This design was run with modified .lib files in place of the original ASAP7 PDK's. Gate delays, capacitances and power were changed (see the excerpt below), so these are not the results of the original ASAP7. The PDK's .lef, .gds and wire RC files are unchanged.

==> src/rtl/collision_scheduler.sv <==
// rtl/collision_scheduler.sv - round-robin scheduler feeding ball-pair collisions to one resolver
// Samples the three pair-hit flags each physics frame, masks pairs in cooldown,
// grants the remaining pairs one at a time over valid/ready + done, then pulses step_done.
module collision_scheduler #(
  parameter int COOLDOWN_FRAMES = 4,
  parameter int CD_W            = 3,
  parameter int TIMEOUT_CYCLES  = 255,
  parameter int TO_W            = 8
) (
  input  logic       clk,
  input  logic       rst,
  input  logic       frame_tick,
  input  logic [2:0] hit_flags,
  output logic       res_valid,
  output logic [1:0] res_pair,
  input  logic       res_ready,
  input  logic       res_done,
  output logic       busy,
  output logic       step_done,
  output logic [2:0] cooling,
  output logic       tick_overrun,
  output logic       timeout_err,
  input  logic       err_clr
);

  localparam logic [CD_W-1:0] CD_LOAD = CD_W'(COOLDOWN_FRAMES);
  localparam logic [TO_W-1:0] TO_LAST = TO_W'(TIMEOUT_CYCLES - 1);

  typedef enum logic [2:0] {
    S_IDLE,
    S_ARB,
    S_ISSUE,
    S_WAIT,
    S_DONE
  } state_t;

  state_t          state_q, state_d;
  logic [2:0]      pending_q, pending_d;
  logic [1:0]      rr_ptr_q, rr_ptr_d;
  logic [TO_W-1:0] timer_q, timer_d;
  logic [CD_W-1:0] cd_q [3];
  logic [CD_W-1:0] cd_d [3];
  logic            res_valid_q, res_valid_d;
  logic [1:0]      res_pair_q, res_pair_d;
  logic            step_done_q, step_done_d;
  logic            tick_overrun_q, tick_overrun_d;
  logic            timeout_err_q, timeout_err_d;

  logic [2:0]      cool_vec;
  logic [2:0]      masked;
  logic [1:0]      sel;
  logic [2:0]      grant_clr;
  logic            load_en;
  logic            to_set;
  logic            overrun_set;

  // First requesting pair found when scanning 0..2 cyclically starting at ptr.
  // The scan runs from the farthest offset down so the nearest one wins.
  function automatic logic [1:0] rr_pick(input logic [2:0] req, input logic [1:0] ptr);
    logic [1:0] pick;
    logic [2:0] s;
    pick = 2'd0;
    for (int k = 2; k >= 0; k--) begin
      s = {1'b0, ptr} + 3'(k);
      if (s >= 3'd3) s = s - 3'd3;
      if (req[s[1:0]]) pick = s[1:0];
    end
    return pick;
  endfunction

  // Cooldown view of each pair and the frame's eligible hits (pre-decrement).
  always_comb begin
    for (int i = 0; i < 3; i++) begin
      cool_vec[i] = (cd_q[i] != '0);
    end
    masked = hit_flags & ~cool_vec;
    sel    = rr_pick(pending_q, rr_ptr_q);
  end

  // Next-state logic: handshake FSM, pending set, cooldown counters and sticky errors.
  always_comb begin
    state_d     = state_q;
    rr_ptr_d    = rr_ptr_q;
    timer_d     = timer_q;
    res_valid_d = res_valid_q;
    res_pair_d  = res_pair_q;
    step_done_d = 1'b0;
    grant_clr   = 3'b000;
    load_en     = 1'b0;
    to_set      = 1'b0;

    case (state_q)
      S_IDLE: begin
        if (frame_tick) state_d = S_ARB;
      end
      S_ARB: begin
        if (pending_q == 3'b000) begin
          step_done_d = 1'b1;
          state_d     = S_DONE;
        end else begin
          res_pair_d     = sel;
          res_valid_d    = 1'b1;
          grant_clr[sel] = 1'b1;
          rr_ptr_d       = (sel == 2'd2) ? 2'd0 : sel + 2'd1;
          timer_d        = '0;
          state_d        = S_ISSUE;
        end
      end
      S_ISSUE: begin
        timer_d = timer_q + 1'b1;
        if (res_ready) begin
          res_valid_d = 1'b0;
          state_d     = S_WAIT;
        end else if (timer_q == TO_LAST) begin
          to_set      = 1'b1;
          res_valid_d = 1'b0;
          load_en     = 1'b1;
          state_d     = S_ARB;
        end
      end
      S_WAIT: begin
        timer_d = timer_q + 1'b1;
        if (res_done) begin
          load_en = 1'b1;
          state_d = S_ARB;
        end else if (timer_q == TO_LAST) begin
          to_set  = 1'b1;
          load_en = 1'b1;
          state_d = S_ARB;
        end
      end
      S_DONE: begin
        state_d = S_IDLE;
      end
      default: begin
        state_d = S_IDLE;
      end
    endcase

    // A tick mid-round merges into the current round; a re-hit re-sets a bit granted this cycle.
    if (state_q == S_IDLE) begin
      pending_d = frame_tick ? masked : pending_q;
    end else begin
      pending_d = (pending_q & ~grant_clr) | (frame_tick ? masked : 3'b000);
    end
    overrun_set = frame_tick && (state_q != S_IDLE);

    // Service load overrides the frame decrement on the same edge.
    for (int i = 0; i < 3; i++) begin
      cd_d[i] = cd_q[i];
      if (frame_tick && (cd_q[i] != '0)) cd_d[i] = cd_q[i] - 1'b1;
      if (load_en && (res_pair_q == 2'(i))) cd_d[i] = CD_LOAD;
    end

    tick_overrun_d = overrun_set | (tick_overrun_q & ~err_clr);
    timeout_err_d  = to_set | (timeout_err_q & ~err_clr);
  end

  // State register with asynchronous reset.
  always_ff @(posedge clk or posedge rst) begin
    if (rst) begin
      state_q        <= S_IDLE;
      pending_q      <= 3'b000;
      rr_ptr_q       <= 2'd0;
      timer_q        <= '0;
      res_valid_q    <= 1'b0;
      res_pair_q     <= 2'd0;
      step_done_q    <= 1'b0;
      tick_overrun_q <= 1'b0;
      timeout_err_q  <= 1'b0;
      for (int i = 0; i < 3; i++) begin
        cd_q[i] <= '0;
      end
    end else begin
      state_q        <= state_d;
      pending_q      <= pending_d;
      rr_ptr_q       <= rr_ptr_d;
      timer_q        <= timer_d;
      res_valid_q    <= res_valid_d;
      res_pair_q     <= res_pair_d;
      step_done_q    <= step_done_d;
      tick_overrun_q <= tick_overrun_d;
      timeout_err_q  <= timeout_err_d;
      for (int i = 0; i < 3; i++) begin
        cd_q[i] <= cd_d[i];
      end
    end
  end

  assign res_valid    = res_valid_q;
  assign res_pair     = res_pair_q;
  assign busy         = (state_q != S_IDLE);
  assign step_done    = step_done_q;
  assign cooling      = cool_vec;
  assign tick_overrun = tick_overrun_q;
  assign timeout_err  = timeout_err_q;

endmodule

==> config.mk <==
export PLATFORM = asap7
export DESIGN_NAME = collision_scheduler
export DESIGN_NICKNAME = d
export VERILOG_FILES = /design/src/rtl/collision_scheduler.sv
export SDC_FILE = /design/constraint.sdc
export NUM_CORES = 1
export LEC_CHECK = 0
export BUFFER_PORTS_ARGS = -buffer_cell BUFx2_ASAP7_75t_R
export CAP_MARGIN = 30
export CORE_MARGIN = 1
export CORE_UTILIZATION = 40
export CORNER = TC
export CTS_CLUSTER_DIAMETER = 5
export DETAILED_ROUTE_END_ITERATION = 8
export PLACE_DENSITY = 0.64
export SLEW_MARGIN = 0
export SYNTH_ARGS = -nofsm -noshare
export SYNTH_HDL_FRONTEND = slang
export SYNTH_SLANG_ARGS = --single-unit
export TC_NLDM_LIB_FILES = /design/modified/asap7sc7p5t_AO_RVT_TT_nldm_211120.lib /design/modified/asap7sc7p5t_INVBUF_RVT_TT_nldm_220122.lib /design/modified/asap7sc7p5t_OA_RVT_TT_nldm_211120.lib /design/modified/asap7sc7p5t_SIMPLE_RVT_TT_nldm_211120.lib /design/modified/asap7sc7p5t_SEQ_RVT_TT_nldm_220123.lib
export TNS_END_PERCENT = 10
==> constraint.sdc <==
# times in ps, capacitances in fF
create_clock -name clk -period 390 [get_ports clk]
set_clock_uncertainty 15 [all_clocks]
set_input_delay 117 -clock clk [delete_from_list [all_inputs] [get_ports clk]]
set_output_delay 117 -clock clk [all_outputs]
set_load 3 [all_outputs]
==> asap7_excerpts/config.mk <==
# Excerpt of asap7/config.mk
# A value set with ?= is a default, which the design's own settings replace.
export DONT_USE_CELLS          = *x1p*_ASAP7* *xp*_ASAP7*
export DONT_USE_CELLS          += SDF* ICG*
export PLACE_DENSITY ?= 0.60
export MIN_ROUTING_LAYER       ?= M2
export MIN_CLK_ROUTING_LAYER   ?= M4
export MAX_ROUTING_LAYER       ?= M7
==> asap7_excerpts/tech.lef <==
# Excerpt of asap7/lef/asap7_tech_1x_201209.lef
LAYER M2
  TYPE ROUTING ;
  DIRECTION HORIZONTAL ;
  WIDTH 0.018 ;
  PITCH 0.045 0.036 ;
END M2
LAYER M3
  TYPE ROUTING ;
  DIRECTION VERTICAL ;
  PITCH 0.036 ;
  WIDTH 0.018 ;
END M3
LAYER M4
  TYPE ROUTING ;
  DIRECTION HORIZONTAL ;
  PITCH 0.048 ;
  WIDTH 0.024 ;
END M4
LAYER M5
  TYPE ROUTING ;
  DIRECTION VERTICAL ;
  PITCH 0.048 ;
  WIDTH 0.024 ;
END M5
LAYER M6
  TYPE ROUTING ;
  DIRECTION HORIZONTAL ;
  PITCH 0.064 ;
  WIDTH 0.032 ;
END M6
LAYER M7
  TYPE ROUTING ;
  DIRECTION VERTICAL ;
  PITCH 0.064 ;
  WIDTH 0.032 ;
  TYPE ROUTING ;
  DIRECTION VERTICAL ;
END M7
# Excerpt of asap7/lef/asap7sc7p5t_28_R_1x_220121a.lef
SITE asap7sc7p5t
  CLASS CORE ;
  SIZE 0.054 BY 0.270 ;
END asap7sc7p5t
==> asap7_excerpts/setRC.tcl <==
# Excerpt of asap7/setRC.tcl
# kohm/um and fF/um, for estimates until the routed wires are extracted.
set_layer_rc -layer M2 -resistance 4.62311E-02 -capacitance 1.84542E-01
set_layer_rc -layer M3 -resistance 3.63251E-02 -capacitance 1.53955E-01
set_layer_rc -layer M4 -resistance 2.03083E-02 -capacitance 1.89434E-01
set_layer_rc -layer M5 -resistance 1.93005E-02 -capacitance 1.71593E-01
set_layer_rc -layer M6 -resistance 1.18619E-02 -capacitance 1.76146E-01
set_layer_rc -layer M7 -resistance 1.25311E-02 -capacitance 1.47030E-01
set_wire_rc -signal -resistance 3.23151E-02 -capacitance 1.73323E-01
set_wire_rc -clock -resistance 5.13971E-02 -capacitance 1.44549E-01
==> asap7_excerpts/modified/cells.lib <==
/* modified .lib (not the original values) */
/* Excerpt of the modified library that the flow read. It holds, for a selection of cell families,
   the type with the most total area after synthesis (run 1). It also covers part of the worst setup
   path after layout (run 1). Delay tables are given for some arcs of that path, cut to the rows and
   columns near its slews and loads. The other tables are samples, cut to their first index points.
   Units and nominal conditions, the same in each file, are given once. Other cells, attributes and
   tables are omitted. */
/* /design/modified/asap7sc7p5t_AO_RVT_TT_nldm_211120.lib (modified) */
library (asap7sc7p5t_AO_RVT_TT_nldm_211120) {
  delay_model : table_lookup;
  capacitive_load_unit (1,ff);
  leakage_power_unit : "1pW";
  time_unit : "1ps";
  voltage_unit : "1V";
  nom_voltage : 0.7;
  lu_table_template (delay_template_7x7_x1) {
    variable_1 : input_net_transition;
    variable_2 : total_output_net_capacitance;
  }
  cell (AOI21x1_ASAP7_75t_R) {
    area : 0.11664;
    leakage_power () {
      value : 109.185;
    }
    pin (Y) {
      direction : output;
      function : "(!A1 * !B) + (!A2 * !B)";
      max_capacitance : 23.04;
      timing () {
        related_pin : "A1";
        timing_sense : negative_unate;
        timing_type : combinational;
        cell_rise (delay_template_7x7_x1) {
          index_1 ("5, 10");
          index_2 ("0.36, 0.72");
          values ( \
            "8.14175, 9.66436", \
            "9.38451, 10.8927" \
          );
        }
      }
    }
    pin (A1) {
      direction : input;
      capacitance : 0.801014;
      rise_capacitance : 0.791158;
      fall_capacitance : 0.801014;
    }
    pin (A2) {
      direction : input;
      capacitance : 0.693568;
      rise_capacitance : 0.693568;
      fall_capacitance : 0.692975;
    }
    pin (B) {
      direction : input;
      capacitance : 0.816746;
      rise_capacitance : 0.816746;
      fall_capacitance : 0.815328;
    }
  }
}
/* /design/modified/asap7sc7p5t_INVBUF_RVT_TT_nldm_220122.lib (modified) */
library (asap7sc7p5t_INVBUF_RVT_TT_nldm_211120) {
  lu_table_template (delay_template_7x7_x1) {
    variable_1 : input_net_transition;
    variable_2 : total_output_net_capacitance;
  }
  power_lut_template (power_template_7x7_x1) {
    variable_1 : input_transition_time;
    variable_2 : total_output_net_capacitance;
  }
  cell (BUFx2_ASAP7_75t_R) {
    area : 0.0729;
    leakage_power () {
      value : 143.247;
    }
    pin (Y) {
      direction : output;
      function : "A";
      max_capacitance : 92.16;
      internal_power () {
        related_pin : "A";
        rise_power (power_template_7x7_x1) {
          index_1 ("5, 10");
          index_2 ("1.44, 2.88, 5.76");
          values ( \
            "0.291972, 0.305935, 0.318543", \
            "0.285849, 0.298652, 0.31293" \
          );
        }
      }
    }
    pin (A) {
      direction : input;
      capacitance : 0.560993;
      rise_capacitance : 0.560993;
      fall_capacitance : 0.560941;
    }
  }
  cell (BUFx3_ASAP7_75t_R) {
    area : 0.08748;
    pin (Y) {
      direction : output;
      function : "A";
      max_capacitance : 92.16;
      timing () {
        related_pin : "A";
        timing_sense : positive_unate;
        timing_type : combinational;
        cell_fall (delay_template_7x7_x1) {
          index_1 ("5, 10, 20");
          index_2 ("1.44, 2.88, 5.76");
          values ( \
            "25.1256, 28.4887, 34.1644", \
            "27.6827, 31.0553, 36.7286", \
            "33.254, 36.597, 42.2389" \
          );
        }
      }
    }
    pin (A) {
      direction : input;
      capacitance : 0.661069;
      rise_capacitance : 0.661069;
      fall_capacitance : 0.661044;
    }
  }
  cell (INVx1_ASAP7_75t_R) {
    area : 0.04374;
    leakage_power () {
      value : 39.9039;
    }
    pin (Y) {
      direction : output;
      function : "!A";
      max_capacitance : 46.08;
      timing () {
        related_pin : "A";
        timing_sense : negative_unate;
        timing_type : combinational;
        cell_fall (delay_template_7x7_x1) {
          index_1 ("10, 20, 40, 80");
          index_2 ("0.72, 1.44");
          values ( \
            "8.1758, 10.7692", \
            "10.7125, 14.1768", \
            "14.0651, 18.892", \
            "18.399, 25.141" \
          );
        }
      }
      internal_power () {
        related_pin : "A";
        rise_power (power_template_7x7_x1) {
          index_1 ("5, 10");
          index_2 ("0.72, 1.44");
          values ( \
            "0.2006, 0.205849", \
            "0.191791, 0.196743" \
          );
        }
      }
    }
    pin (A) {
      direction : input;
      capacitance : 0.471145;
      rise_capacitance : 0.471145;
      fall_capacitance : 0.470932;
    }
  }
}
/* /design/modified/asap7sc7p5t_OA_RVT_TT_nldm_211120.lib (modified) */
library (asap7sc7p5t_OA_RVT_TT_nldm_211120) {
  lu_table_template (delay_template_7x7_x1) {
    variable_1 : input_net_transition;
    variable_2 : total_output_net_capacitance;
  }
  cell (OAI21x1_ASAP7_75t_R) {
    area : 0.11664;
    leakage_power () {
      value : 110.667;
    }
    pin (Y) {
      direction : output;
      function : "(!A1 * !A2) + (!B)";
      max_capacitance : 46.08;
      timing () {
        related_pin : "A1";
        timing_sense : negative_unate;
        timing_type : combinational;
        cell_rise (delay_template_7x7_x1) {
          index_1 ("5, 10");
          index_2 ("0.72, 1.44, 2.88");
          values ( \
            "9.50507, 12.1269, 17.3302", \
            "10.9007, 13.5488, 18.785" \
          );
        }
      }
    }
    pin (A1) {
      direction : input;
      capacitance : 1.17914;
      rise_capacitance : 1.17914;
      fall_capacitance : 1.16287;
    }
    pin (A2) {
      direction : input;
      capacitance : 1.00965;
      rise_capacitance : 1.00965;
      fall_capacitance : 1.00957;
    }
    pin (B) {
      direction : input;
      capacitance : 1.32573;
      rise_capacitance : 1.32346;
      fall_capacitance : 1.32573;
    }
  }
}
/* /design/modified/asap7sc7p5t_SIMPLE_RVT_TT_nldm_211120.lib (modified) */
library (asap7sc7p5t_SIMPLE_RVT_TT_nldm_211120) {
  lu_table_template (delay_template_7x7_x1) {
    variable_1 : input_net_transition;
    variable_2 : total_output_net_capacitance;
  }
  cell (AND3x1_ASAP7_75t_R) {
    area : 0.08748;
    leakage_power () {
      value : 128.973;
    }
    pin (Y) {
      direction : output;
      function : "(A * B * C)";
      max_capacitance : 46.08;
      timing () {
        related_pin : "C";
        timing_sense : positive_unate;
        timing_type : combinational;
        cell_rise (delay_template_7x7_x1) {
          index_1 ("40, 80");
          index_2 ("0.72, 1.44, 2.88");
          values ( \
            "41.6703, 47.177, 56.5979", \
            "48.0704, 53.6926, 63.2887" \
          );
        }
      }
    }
    pin (A) {
      direction : input;
      capacitance : 0.424624;
      rise_capacitance : 0.424153;
      fall_capacitance : 0.424624;
    }
    pin (B) {
      direction : input;
      capacitance : 0.398171;
      rise_capacitance : 0.398171;
      fall_capacitance : 0.389593;
    }
    pin (C) {
      direction : input;
      capacitance : 0.397649;
      rise_capacitance : 0.397649;
      fall_capacitance : 0.388279;
    }
  }
  cell (NAND2x1_ASAP7_75t_R) {
    area : 0.08748;
    leakage_power () {
      value : 56.566;
    }
    pin (Y) {
      direction : output;
      function : "(!A) + (!B)";
      max_capacitance : 46.08;
      timing () {
        related_pin : "A";
        timing_sense : negative_unate;
        timing_type : combinational;
        cell_rise (delay_template_7x7_x1) {
          index_1 ("5, 10");
          index_2 ("0.72, 1.44");
          values ( \
            "11.2073, 14.4086", \
            "13.0599, 16.3663" \
          );
        }
      }
    }
    pin (A) {
      direction : input;
      capacitance : 0.910968;
      rise_capacitance : 0.910968;
      fall_capacitance : 0.877653;
    }
    pin (B) {
      direction : input;
      capacitance : 0.911105;
      rise_capacitance : 0.909736;
      fall_capacitance : 0.911105;
    }
  }
  cell (NOR2x1_ASAP7_75t_R) {
    area : 0.08748;
    leakage_power () {
      value : 59.9058;
    }
    pin (Y) {
      direction : output;
      function : "(!A * !B)";
      max_capacitance : 46.08;
      timing () {
        related_pin : "A";
        timing_sense : negative_unate;
        timing_type : combinational;
        cell_rise (delay_template_7x7_x1) {
          index_1 ("5, 10");
          index_2 ("0.72, 1.44, 2.88");
          values ( \
            "8.07165, 10.5117, 15.3186", \
            "9.37932, 11.8386, 16.6705" \
          );
        }
      }
    }
    pin (A) {
      direction : input;
      capacitance : 0.720979;
      rise_capacitance : 0.693895;
      fall_capacitance : 0.720979;
    }
    pin (B) {
      direction : input;
      capacitance : 0.73237;
      rise_capacitance : 0.73237;
      fall_capacitance : 0.730591;
    }
  }
  cell (OR3x1_ASAP7_75t_R) {
    area : 0.08748;
    leakage_power () {
      value : 129.41;
    }
    pin (Y) {
      direction : output;
      function : "(A) + (B) + (C)";
      max_capacitance : 46.08;
      timing () {
        related_pin : "A";
        timing_sense : positive_unate;
        timing_type : combinational;
        cell_rise (delay_template_7x7_x1) {
          index_1 ("5, 10, 20");
          index_2 ("0.72, 1.44, 2.88");
          values ( \
            "17.03, 20.9472, 28.3913", \
            "19.1749, 23.0847, 30.5405", \
            "22.8549, 26.7741, 34.2382" \
          );
        }
      }
    }
    pin (A) {
      direction : input;
      capacitance : 0.431802;
      rise_capacitance : 0.431802;
      fall_capacitance : 0.430271;
    }
    pin (B) {
      direction : input;
      capacitance : 0.403735;
      rise_capacitance : 0.395472;
      fall_capacitance : 0.403735;
    }
    pin (C) {
      direction : input;
      capacitance : 0.403944;
      rise_capacitance : 0.39491;
      fall_capacitance : 0.403944;
    }
  }
  cell (TIEHIx1_ASAP7_75t_R) {
    area : 0.04374;
    leakage_power () {
      value : 0.982053;
    }
    pin (H) {
      direction : output;
      function : "1";
    }
  }
  cell (XOR2x2_ASAP7_75t_R) {
    area : 0.16038;
    leakage_power () {
      value : 208.187;
    }
    pin (Y) {
      direction : output;
      function : "(A * !B) + (!A * B)";
      max_capacitance : 92.16;
      timing () {
        related_pin : "A";
        timing_sense : positive_unate;
        timing_type : combinational;
        when : "!B";
        cell_rise (delay_template_7x7_x1) {
          index_1 ("5, 10");
          index_2 ("1.44, 2.88, 5.76");
          values ( \
            "23.5173, 27.5057, 34.3412", \
            "24.7488, 28.7345, 35.5699" \
          );
        }
      }
    }
    pin (A) {
      direction : input;
      capacitance : 0.672211;
      rise_capacitance : 0.612577;
      fall_capacitance : 0.672211;
    }
    pin (B) {
      direction : input;
      capacitance : 0.709583;
      rise_capacitance : 0.709583;
      fall_capacitance : 0.703966;
    }
  }
}
/* /design/modified/asap7sc7p5t_SEQ_RVT_TT_nldm_220123.lib (modified) */
library (asap7sc7p5t_SEQ_RVT_TT_nldm_220123) {
  lu_table_template (delay_template_7x7) {
    variable_1 : input_net_transition;
    variable_2 : total_output_net_capacitance;
  }
  power_lut_template (passive_power_template_7x1) {
    variable_1 : input_transition_time;
  }
  cell (DFFASRHQNx1_ASAP7_75t_R) {
    area : 0.37908;
    leakage_power () {
      value : 389.549;
    }
    pin (QN) {
      direction : output;
      function : "IQN";
      max_capacitance : 46.08;
      timing () {
        related_pin : "CLK";
        timing_sense : non_unate;
        timing_type : rising_edge;
        cell_rise (delay_template_7x7) {
          index_1 ("10, 20, 40");
          index_2 ("1.44, 2.88, 5.76");
          values ( \
            "56.4497, 64.7285, 78.4132", \
            "59.7213, 67.9911, 81.6711", \
            "65.1176, 73.398, 87.0818" \
          );
        }
      }
    }
    pin (CLK) {
      direction : input;
      capacitance : 0.342545;
      rise_capacitance : 0.342545;
      fall_capacitance : 0.341211;
      internal_power () {
        when : "(!D * !RESETN * !SETN * !QN)";
        rise_power (passive_power_template_7x1) {
          index_1 ("5, 10, 20");
          values ( \
            "0.400521, 0.396162, 0.388842" \
          );
        }
      }
    }
    pin (D) {
      direction : input;
      capacitance : 0.415642;
      rise_capacitance : 0.415642;
      fall_capacitance : 0.413479;
    }
    pin (RESETN) {
      direction : input;
      capacitance : 0.547445;
      rise_capacitance : 0.547445;
      fall_capacitance : 0.54562;
    }
    pin (SETN) {
      direction : input;
      capacitance : 0.798793;
      rise_capacitance : 0.797158;
      fall_capacitance : 0.798793;
    }
    ff (IQN,IQNN) {
      clear : "!SETN";
      clocked_on : "CLK";
      next_state : "!D";
      preset : "!RESETN";
    }
  }
}
The following results are with the modified .lib, not the original.
; ---- Word level (Yosys, flattened, before mapping)
; Index checks and enable logic that the tools add are counted.
; Widths: inputs -> output; s select.
[totals]
ff_bits = 31
output_inout_bits = 10
inputBits = 9
wordCells = 121
[op_classes]
order_cmp = 8
n_reduce_logical = 24
n_mux = 46
addsub = 10
eq_ne = 10
n_bitwise = 11
[op_table]
columns = operator, count
row1 = $mux 3, 16
row2 = $pmux 8 s2, 1
row3 = $mux 2, 7
row4 = $mux 1, 13
row5 = $lt 2x3->1 const B, 4
row6 = $pmux 3 s4, 1
row7 = $reduce_bool 3->1, 4
row8 = $reduce_bool 2->1, 5
row9 = $sub 3x1->3 const B, 3
row10 = $add 8x1->8 const B, 1
row11 = $eq 8x8->1 const B, 1
row12 = $logic_and 1x1->1, 8
row13 = $mux 8, 1
row14 = $and 3x3->3, 2
row15 = $bmux 1 s2, 3
row16 = $eq 3x2->1 const B, 2
row17 = $ge 3x2->1 const B, 2
row18 = $logic_not 3->1, 2
row19 = $not 3->3, 2
row20 = $pmux 1 s2, 3
row21 = $sub 2x2->2 const B, 3
row22 = $eq 2x2->1 const B, 2
row23 = $ne 2x2->1 const B, 2
row24 = $reduce_and 2->1, 2
row25 = 16 further kinds, 19

; ---- Longest topological paths before layout
; Gate-level depths: netlist (run 1).
[depth]
word_depth = 18
mapped_depth = 6
depth_no_buf = 5

; ---- Worst setup path after synthesis (run 1)
; Ideal clock, no wire load.
[synth_path]
path_type = flip-flop to flip-flop
from = register timer_q[4]
to = register state_q[1]
t_arrival_ps = 305.5
path_buffers = 1
setup_time_ps = 7.9
stages_incl_launch_ff = 7
slack_ps = 61.5
synth_period_minus_slack_ps = 328.5
cell_sequence = DFFASRHQNx1 OR4x1 OR5x1 OR2x2 AND3x1 OR2x2 BUFx6f
[synth_between]
elab_chain_len = 4
word_cells_on_any_way = 5
[synth_rtl]
columns = element, line_no
row1 = from (decl), 40  ; logic [TO_W-1:0] timer_q, timer_d;
row2 = from (signal assigned), 178  ; timer_q <= timer_d;
row3 = $eq 8x8->1 *, "114, 126"
row4 = $mux 3 *, --
row5 = $mux 3 (on tied branches), --
row6 = $pmux 3 s4 *, --
row7 = to (signal assigned), 175  ; state_q <= state_d;
row8 = to (decl), 37  ; state_t state_q, state_d;
; Every way passes the cells marked *; elsewhere a longest branch is shown, timed or not.
; A chain may end at the register's enable or synchronous reset.

; ---- Final worst setup path (run 1)
[layout_path]
from = register cd_q[0] (netlist name)
to = output cooling[2]
[layout_between]
elab_chain_len = 1
[layout_rtl]
columns = element, line_no
row1 = from (decl), 41  ; logic [CD_W-1:0] cd_q [3];
row2 = "from (signal, indexed assignment)", 185  ; cd_q[i] <= cd_d[i];
row3 = $reduce_bool 3->1, 74  ; cool_vec[i] = (cd_q[i] != '0);
row4 = to (decl), 20  ; output logic [2:0] cooling,
; Every way passes these cells.

; ---- Cells and area after synthesis (run 1), for the excerpt's cell types
[synth_cells_by_type]
columns = cell_type, count, area_um2
row1 = DFFASRHQNx1, 30, 11.372
row2 = BUFx2, 17, 1.239
row3 = INVx1, 27, 1.181
row4 = AND3x1, 13, 1.137
row5 = AOI21x1, 8, 0.933
row6 = OR3x1, 10, 0.875
row7 = XOR2x2, 5, 0.802
row8 = NAND2x1, 8, 0.700
row9 = OAI21x1, 6, 0.700
row10 = NOR2x1, 5, 0.437
row11 = TIEHIx1, 1, 0.044
row12 = other types (16), 47, 4.928
row13 = total, 177, 24.349

; ---- Cell delays on the worst setup path of the routed design (run 1)
; With extracted wires. A load is pins plus wire; the timer also models wire resistance, so a delay can differ from the table's value at that load.
[layout_path_start]
path_type = flip-flop to output port
launch_clk_at_ps = 75.5
[layout_arcs]
columns = cell_type, arc, edge_in_out, wire_delay_in_ps, in_slew_ps, fanout, load_fF, arc_delay_ps
row1 = DFFASRHQNx1, CLK to QN, rise to rise, 0.0, 37.1, 6, 3.93, 77.3
row2 = AND3x1, C to Y, rise to rise, 0.6, 48.3, 2, 1.33, 47.6
row3 = INVx1, A to Y, rise to fall, 0.1, 26.6, 1, 0.70, 11.7
row4 = BUFx3, A to Y, fall to fall, 0.0, 12.1, 1, 3.13, 32.6
[layout_path_end]
t_arrival_ps = 245.8
t_required_ps = 258.0
slack_ps = 12.2

The following results are with the modified .lib, not the original.
==> results.md, run 1 <==
| Step | Result | Value |
|---|---|---|
| outcome | Result of the run | finished, final reports clean |
| sta | Setup violation total in the final timing report | 0 |
| floorplanning | Die W | 9.80 um |
| pwr | Pwr/cell area | 18,200 nW/um^2 |
| clock tree | Number of sinks driven by the clock tree | 30 |
| placed design | Final weighted congestion in routability-driven placement | 0.556 |
| placed design | Placed wire-length estimate after detailed placement | 294 um |
| min path | Worst Hold Class | flip-flop to flip-flop |
| setup path | Cell depth of the worst flop-to-flop path | 5 |
| clock tree | Clock Pin Slew Worst Setup and Hold Paths | 37 ps |
| pwr | Net switching power of the design | 0.147 mW |
| global routing | Largest net degree at the start of global routing | 31 |
| global routing | Vias in the first global route | 1,434 |
| synth | Syn avg cell area | 0.138 sq um |
| routing | Final antenna-violating net count | 0 |
| synth | Register area share after synthesis | 0.467 |
| floorplanning | # IOs | 19 |
| synth | Most instantiated flip-flop cell in the synthesis netlist | DFFASRHQNx1_ASAP7_75t_R |
| synth | Cell Area, Synth | 24.3 sq um |
| pwr | Leakage power total | 19.5 nW |
| run | Max-cap violations | 0 |
| sta | Min Tclk post-route | 378 ps |
| finish | Number of nets in the layout | 226 |
| sta | Final Max Slew Viols | 0 |
| clock tree | Clock buffers created by TritonCTS | 5 |
| routing | Final Routed Wirelength | 410 um |
| synth | Gate count after technology mapping | 177 |
| floorplanning | Starting Density | 0.414 |
| setup path | Cell Chain, Critical Path | AND3x1 -> INVx1 -> BUFx3 |
| setup path | Family with the most delay on the worst path | flip-flops |
| floorplanning | Core region area | 58.8 sq um |
| setup path | Critical register-to-register path startpoint | pending_q[0]$_DFFE_PP0P_ |
| synth | Count leader, synth | DFFASRHQNx1_ASAP7_75t_R |
| setup path | Critical Path Start Type | flip-flop |
| routing | Iter 0 DRT Violations | 33 |
| setup path | Endpoint of the most critical setup path | cooling[2] |
| min path | Hold depth | 1 |
| clock tree | Clock insertion delay at the later pin of the skew report | 75 ps |
| setup path | Depth of the critical timing path with buffers and inverters included | 3 |
| synth | Number of synthesis warnings | 1 |
| setup path | Reg-to-reg setup timing slack | 53 ps |
| floorplanning | Row count | 28 |
| pwr | Proportion of power drawn by flip-flops and latches | 0.402 |
| global routing | Total overflow reported by the global router | 0 |
| global routing | M3 usage | 0.0979 |
| finish | End-of-flow core utilization | 0.480 |
| clock tree | Clock tree from TritonCTS | built |
| global routing | Layer with the highest usage after global routing | M2 |
| clock tree | H-tree Lvls | 2 |
| global routing | M2 track demand over resource | 0.127 |
| global routing | M4 capacity usage during global routing | 0.0239 |
| finish | Area added between synthesis and finish | 15.9% |
| clock tree | Number of buffers between clock root and the deepest sink | 2 |
| setup path | Crit path buffers/inverters | 2 |
| setup path | Max Fanout on Critical Path | 6 |
| routing | Vias per Instance | 6.00 |
| synth | Number of library cell types mapped by synthesis | 27 |
| sta | Remaining max-slew budget at the tightest pin | 0.328 |
| finish | Layout cell share with drive strength beyond 1 | 0.257 |
| clock tree | Root Buffer | BUFx2_ASAP7_75t_R |
| synth | Flops & latches, synth | 30 |
| routing | Detailed-routing iteration count for the pre-antenna-repair pass | 4 |
| routing | Detailed-route wire length per cell | 1.50 um |
| synth | Leading area contributor after synthesis | DFFASRHQNx1_ASAP7_75t_R |
| finish | Number of antenna diodes | 0 |
| pwr | Clock network fraction of design power | 0.126 |
| pwr | Switching fraction of total power | 0.287 |
| sta | Slew @ Worst Pin | 215 ps |
| pwr | Overall power consumption | 0.513 mW |
| floorplanning | Die H | 9.80 um |
| placed design | Number of I/O port buffers | 18 |
| setup path | Critical path arrival | 246 ps |
| setup path | Worst flop-to-flop path endpoint | timer_q[4]$_DFFE_PP0P_ |
| pwr | Worst supply voltage drop on vdd | 3.25 mV |
| setup path | Type of destination of the critical path | primary output |
| setup path | Worst setup path class | flip-flop to primary output |
| routing | DRC violations left | 0 |
| pwr | Portion of total power attributed to combinational logic | 0.472 |
| synth | Post-synth top area share | 0.467 |
| routing | Vias | 1,644 |
| synth | Cell types occupying the most area after synthesis | DFFASRHQNx1_ASAP7_75t_R 47%, BUFx2_ASAP7_75t_R 5.1%, INVx1_ASAP7_75t_R 4.9% |
| sta | Hold violation count in the final report | 0 |
| pwr | Internal | 0.366 mW |
| setup path | Slowest Stage Delay on Critical Path | 77 ps |
| synth | Top cell types by occurrence after synthesis | 30 x DFFASRHQNx1_ASAP7_75t_R, 27 x INVx1_ASAP7_75t_R, 17 x BUFx2_ASAP7_75t_R, 13 x AND3x1_ASAP7_75t_R |
| synth | Share of async-settable or async-resettable flops after synthesis | 1.00 |
| global routing | GRT Util Overall | 0.0543 |
| sta | Highest achievable clock rate | 2650 MHz |
| setup path | Critical-path top delay cell | DFFASRHQNx1_ASAP7_75t_R |
| setup path | Data required time of the worst path | 258 ps |
| global routing | Wire length of the first global-routing pass | 674 um |
| floorplanning | Die outline area | 96.1 sq um |
| sta | Share of the clock period used by the worst path | 0.969 |
| setup path | Beginning of the critical path | cd_q[0]$_DFFE_PP0P_ |
| sta | Setup repair after global routing missed its margin | yes |
## cell type report
class,instances,area [sq um]
fillers,325,30.6
flip-flops and latches,30,11.4
clock inverters,1,0.0437
repair buffers,22,1.69
clock buffers,7,0.598
multi-input cells,101,10.4
tie cells,30,1.31
inverters,27,1.18
well taps,56,1.63
## what timing repair did
action / in CTS / in global routing
hold buffers: 0 / 0
pin swaps: 0 / 2
setup buffers: 3 / 1
setup endpoints to repair: 1 / 4
gates resized for setup: 0 / 3
## metrics by stage
step,TNS (ps),worst slack [ps],cell area (sq um),std cells,hold WS [ps]
floorplan,0,61.5,25.6,206,36.0
global placement,0,63.2,27.2,262,38.8
detailed placement,0,59.4,27.2,262,38.6
CTS,0,1.67,28.1,273,36.1
global route,-2.42,-2.42,28.2,274,38.1
finish,0,12.2,28.2,274,35.9
## cell usage in the layout, fill, tap and decap left out, drive strengths merged
cell type	instances
AND2	6
AND3	13
AND4	3
AO21	11
AO22	1
AO32	2
AO33	2
AOI21	8
AOI22	1
AOI221	1
BUF	29
DFFASRHQN	30
INV	28
NAND2	8
NOR2	5
NOR3	1
OA21	5
OA211	2
OAI21	6
OR2	5
OR3	10
OR4	5
OR5	1
TIEHI	30
XOR2	5
## sequential cells by signal, indices dropped and copies added, names as in the netlist, 2 cells and up
register and flops:
timer_q 8, state_q 3, pending_q 3, rr_ptr_q 2
cd_q 9
## worst min path at each step
| stage | startpoint | to | slack [ps] |
|---|---|---|---|
| after floorplan | res_valid$_DFFE_PP0P_ | res_valid$_DFFE_PP0P_ | 36 |
| after global placement | res_valid$_DFFE_PP0P_ | res_valid$_DFFE_PP0P_ | 39 |
| after detailed placement | res_valid$_DFFE_PP0P_ | res_valid$_DFFE_PP0P_ | 39 |
| after CTS | res_valid$_DFFE_PP0P_ | res_valid$_DFFE_PP0P_ | 36 |
| after global routing | res_valid$_DFFE_PP0P_ | res_valid$_DFFE_PP0P_ | 38 |
| final | res_valid$_DFFE_PP0P_ | res_valid$_DFFE_PP0P_ | 36 |
## power groups by stage
| stage | Combinational, mW | Sequential, mW | Clock [mW] |
|---|---|---|---|
| after global placement | 0.221 | 0.216 | 0 |
| final | 0.242 | 0.206 | 0.0645 |
| after CTS | 0.236 | 0.207 | 0.0658 |
| after floorplan | 0.226 | 0.211 | 0 |
| after global routing | 0.253 | 0.209 | 0.0686 |
| after detailed placement | 0.222 | 0.216 | 0 |
## logic make-up (layout without fill, tap and decap cells)
family / Yosys count / in the layout / synth area share
flip-flops: 30 / 30 / 0.467
AND/OR/NAND/NOR: 57 / 57 / 0.214
XOR/XNOR: 5 / 5 / 0.0329
buffers and inverters: 45 / 57 / 0.105
other: 1 / 30 / 0.00180
AO/OA/AOI/OAI: 39 / 39 / 0.179
## worst reg2reg max path, stage delays in order, from the launching register on
cell                     delay [ps]
DFFASRHQNx1_ASAP7_75t_R          77
AND3x1_ASAP7_75t_R               43
OR3x1_ASAP7_75t_R                79
AO21x1_ASAP7_75t_R               45
XOR2x2_ASAP7_75t_R               37
AND2x2_ASAP7_75t_R               26
## routing by layer
metal,wire length (um),vias up
M3,188,74
M6,0,0
M1,-,632
M7,0,-
M4,34,13
M5,11,0
M2,176,925
Power figures use the tool's default switching activity.
==> run 2: changes to the inputs <==
==> constraint.sdc (replaced) <==
# times in ps, capacitances in fF
create_clock -name clk -period 390 [get_ports clk]
set_clock_uncertainty 15 [all_clocks]
set_input_delay 39 -clock clk [delete_from_list [all_inputs] [get_ports clk]]
set_output_delay 39 -clock clk [all_outputs]
set_load 3 [all_outputs]
The following results are with the modified .lib, not the original.
==> run 2 against run 1 <==
Clock-buffer cell count up 1; power decreased by 0.48%; register-to-register slack barely moved; design area rose by 1.4%; non-clock buffer count increased by 6; critical path depth unchanged.
==> results.md, run 2 (synthesis results as in run 1) <==
| Step | Result | Value | vs previous |
|---|---|---|---|
| outcome | Result of the run | finished, final reports clean |  |
| sta | Share of the clock period used by the worst path | 0.866 | -0.103 |
| floorplanning | Row count | 28 | unchanged |
| floorplanning | Starting Density | 0.414 | unchanged |
| setup path | Critical-path top delay cell | DFFASRHQNx1_ASAP7_75t_R |  |
| sta | Setup violation total in the final timing report | 0 | unchanged |
| finish | Most common library cell in the layout ignoring fill and taps | BUFx2_ASAP7_75t_R |  |
| sta | Min Tclk post-route | 338 ps | -40.0 ps |
| finish | Flip-flop count of the largest register after layout | 9 | unchanged |
| routing | Vias per Instance | 5.82 | -3.0% |
| global routing | Total overflow reported by the global router | 0 | unchanged |
| floorplanning | Die W | 9.80 um | unchanged |
| finish | Number of nets in the layout | 232 | +2.7% |
| placed design | Total placed instance area | 27.2 sq um | unchanged |
| placed design | Final weighted congestion in routability-driven placement | 0.549 | -1.3% |
| finish | Number of antenna diodes | 0 | unchanged |
| routing | Detailed-route wire length per cell | 1.44 um | -4.1% |
| min path | Worst Hold Class | input port to asynchronous set/reset pin |  |
| clock tree | Number of hold buffers added after CTS | 8 | +8 |
| setup path | Family with the most delay on the worst path | flip-flops |  |
| sta | Slew @ Worst Pin | 215 ps | +0.0385 ps |
| global routing | Wire length of the first global-routing pass | 664 um | -1.5% |
| floorplanning | Die H | 9.80 um | unchanged |
| sta | Final Max Slew Viols | 0 | unchanged |
| finish | Most used cells in the layout excluding fill and tap cells | 33 x BUFx2_ASAP7_75t_R, 30 x DFFASRHQNx1_ASAP7_75t_R, 30 x TIEHIx1_ASAP7_75t_R, 27 x INVx1_ASAP7_75t_R, 13 x AND3x1_ASAP7_75t_R |  |
| setup path | Reg-to-reg setup timing slack | 54 ps | about the same |
| setup path | Critical Path Start Type | flip-flop |  |
| finish | Top register by number of flip-flops | cd_q |  |
| finish | Layout Cells excl Fill | 280 | +2.2% |
| pwr | Pwr/cell area | 17,800 nW/um^2 | -1.9% |
| setup path | Data required time of the worst path | 336 ps | +78 ps |
| clock tree | Number of buffers between clock root and the deepest sink | 2 | unchanged |
| clock tree | H-tree Lvls | 2 | unchanged |
| clock tree | Clock insertion delay at the later pin of the skew report | 77 ps | about the same |
| clock tree | Post-cts repair resize count | 0 | unchanged |
| placed design | Placed wire-length estimate after detailed placement | 290 um | -1.3% |
| routing | Detailed-routing iteration count for the pre-antenna-repair pass | 4 | unchanged |
| routing | DRC violations left | 0 | unchanged |
| setup path | Cell Chain, Critical Path | AND3x1 -> INVx1 -> BUFx2 |  |
| sta | Total negative slack for setup checks | 0 ps | unchanged |
| setup path | Max Fanout on Critical Path | 9 | +3 |
| finish | Filler instances | 329 | +1.2% |
| clock tree | Clock tree from TritonCTS | built |  |
| routing | Vias | 1,629 | -0.91% |
| placed design | Number of I/O port buffers | 18 | unchanged |
| clock tree | Clock buffers created by TritonCTS | 5 | unchanged |
| floorplanning | # IOs | 19 | unchanged |
| floorplanning | Core region area | 58.8 sq um | unchanged |
| setup path | Beginning of the critical path | state_q[0]$_DFFE_PP0P_ |  |
| pwr | Worst supply voltage drop on vdd | 3.37 mV | +3.7% |
| clock tree | Number of post-CTS setup repair buffers | 0 | -3 |
| setup path | Crit path buffers/inverters | 2 | unchanged |
| global routing | Largest net degree at the start of global routing | 31 | unchanged |
| routing | Iter 0 DRT Violations | 36 | +9.1% |
| floorplanning | Die outline area | 96.1 sq um | unchanged |
| clock tree | Root Buffer | BUFx2_ASAP7_75t_R |  |
| clock tree | Number of sinks driven by the clock tree | 30 | unchanged |
| placed design | Cell total after placement | 262 | unchanged |
| setup path | Worst setup path class | flip-flop to primary output |  |
| setup path | Critical path arrival | 284 ps | +38 ps |
| pwr | Leakage power total | 19.8 nW | +1.3% |
| finish | Area added between synthesis and finish | 17.5% |  |
| finish | End-of-flow core utilization | 0.487 | +0.00694 |
| setup path | Critical register-to-register path startpoint | pending_q[2]$_DFFE_PP0P_ |  |
| clock tree | Clock Pin Slew Worst Setup and Hold Paths | 37 ps | about the same |
| routing | Final Routed Wirelength | 402 um | -2.0% |
| setup path | Slowest Stage Delay on Critical Path | 87 ps | +9 ps |
| pwr | Overall power consumption | 0.511 mW | -0.48% |
| finish | Layout Cell Area excl Fill | 28.6 sq um | +1.4% |
| global routing | Vias in the first global route | 1,484 | +3.5% |
| run | Max-cap violations | 0 | unchanged |
| routing | Final antenna-violating net count | 0 | unchanged |
| finish | Layout cell share with drive strength beyond 1 | 0.277 | +0.0199 |
| sta | Highest achievable clock rate | 2960 MHz | +12% |
| finish | Biggest registers after layout | cd_q (9), timer_q (8) |  |
| sta | Remaining max-slew budget at the tightest pin | 0.328 | about the same |
| setup path | Type of destination of the critical path | primary output |  |
| global routing | GRT Util Overall | 0.0541 | -0.000230 |
| sta | Hold violation count in the final report | 0 | unchanged |
| sta | Setup repair after global routing missed its margin | no |  |
-- run 2: final timing paths --
check                                           to  cells past startpoint
min in group clk            tick_overrun$_DFF_PP0_                      2
max in group asynchronous  res_pair[1]$_DFFE_PP0P_                      2
max                                           busy                      3
min reg2reg                  res_valid$_DFFE_PP0P_                      1
min                         tick_overrun$_DFF_PP0_                      2
max reg2reg                 timer_q[4]$_DFFE_PP0P_                      5
-- run 2: where the power goes --
group	leakage, nW	switching (mW)	internal (mW)
registers	6.43	0.0344	0.178
clock network	0.842	0.0257	0.0499
logic	12.5	0.0852	0.138
-- run 2: area by class of cell --
cell class                 count  area [sq um]  area share
tie                           30          1.31      0.0458
timing repair buffer          28          2.04      0.0713
multi-input combinational    101          10.4       0.362
inverter                      27          1.18      0.0413
clock buffer                   8         0.714      0.0250
tap                           56          1.63      0.0571
sequential                    30          11.4       0.397
-- run 2: through the flow --
| step | hold WS [ps] | worst slack [ps] |
|---|---|---|
| floorplan | 36.0 | 61.5 |
| global placement | 38.6 | 63.3 |
| detailed placement | 39.0 | 59.1 |
| CTS | 0.741 | 48.5 |
| global route | 4.60 | 37.6 |
| finish | 6.43 | 52.2 |
-- run 2: layer usage --
layer	vias up	GRT usage	share of wire	wire (um)
M1	644	-	-	-
M2	889	0.120	0.40	161
M3	83	0.101	0.47	189
M4	13	0.0247	0.095	38
M5	0	0.0201	0.032	13
M6	0	0	0	0
M7	-	0	0	0
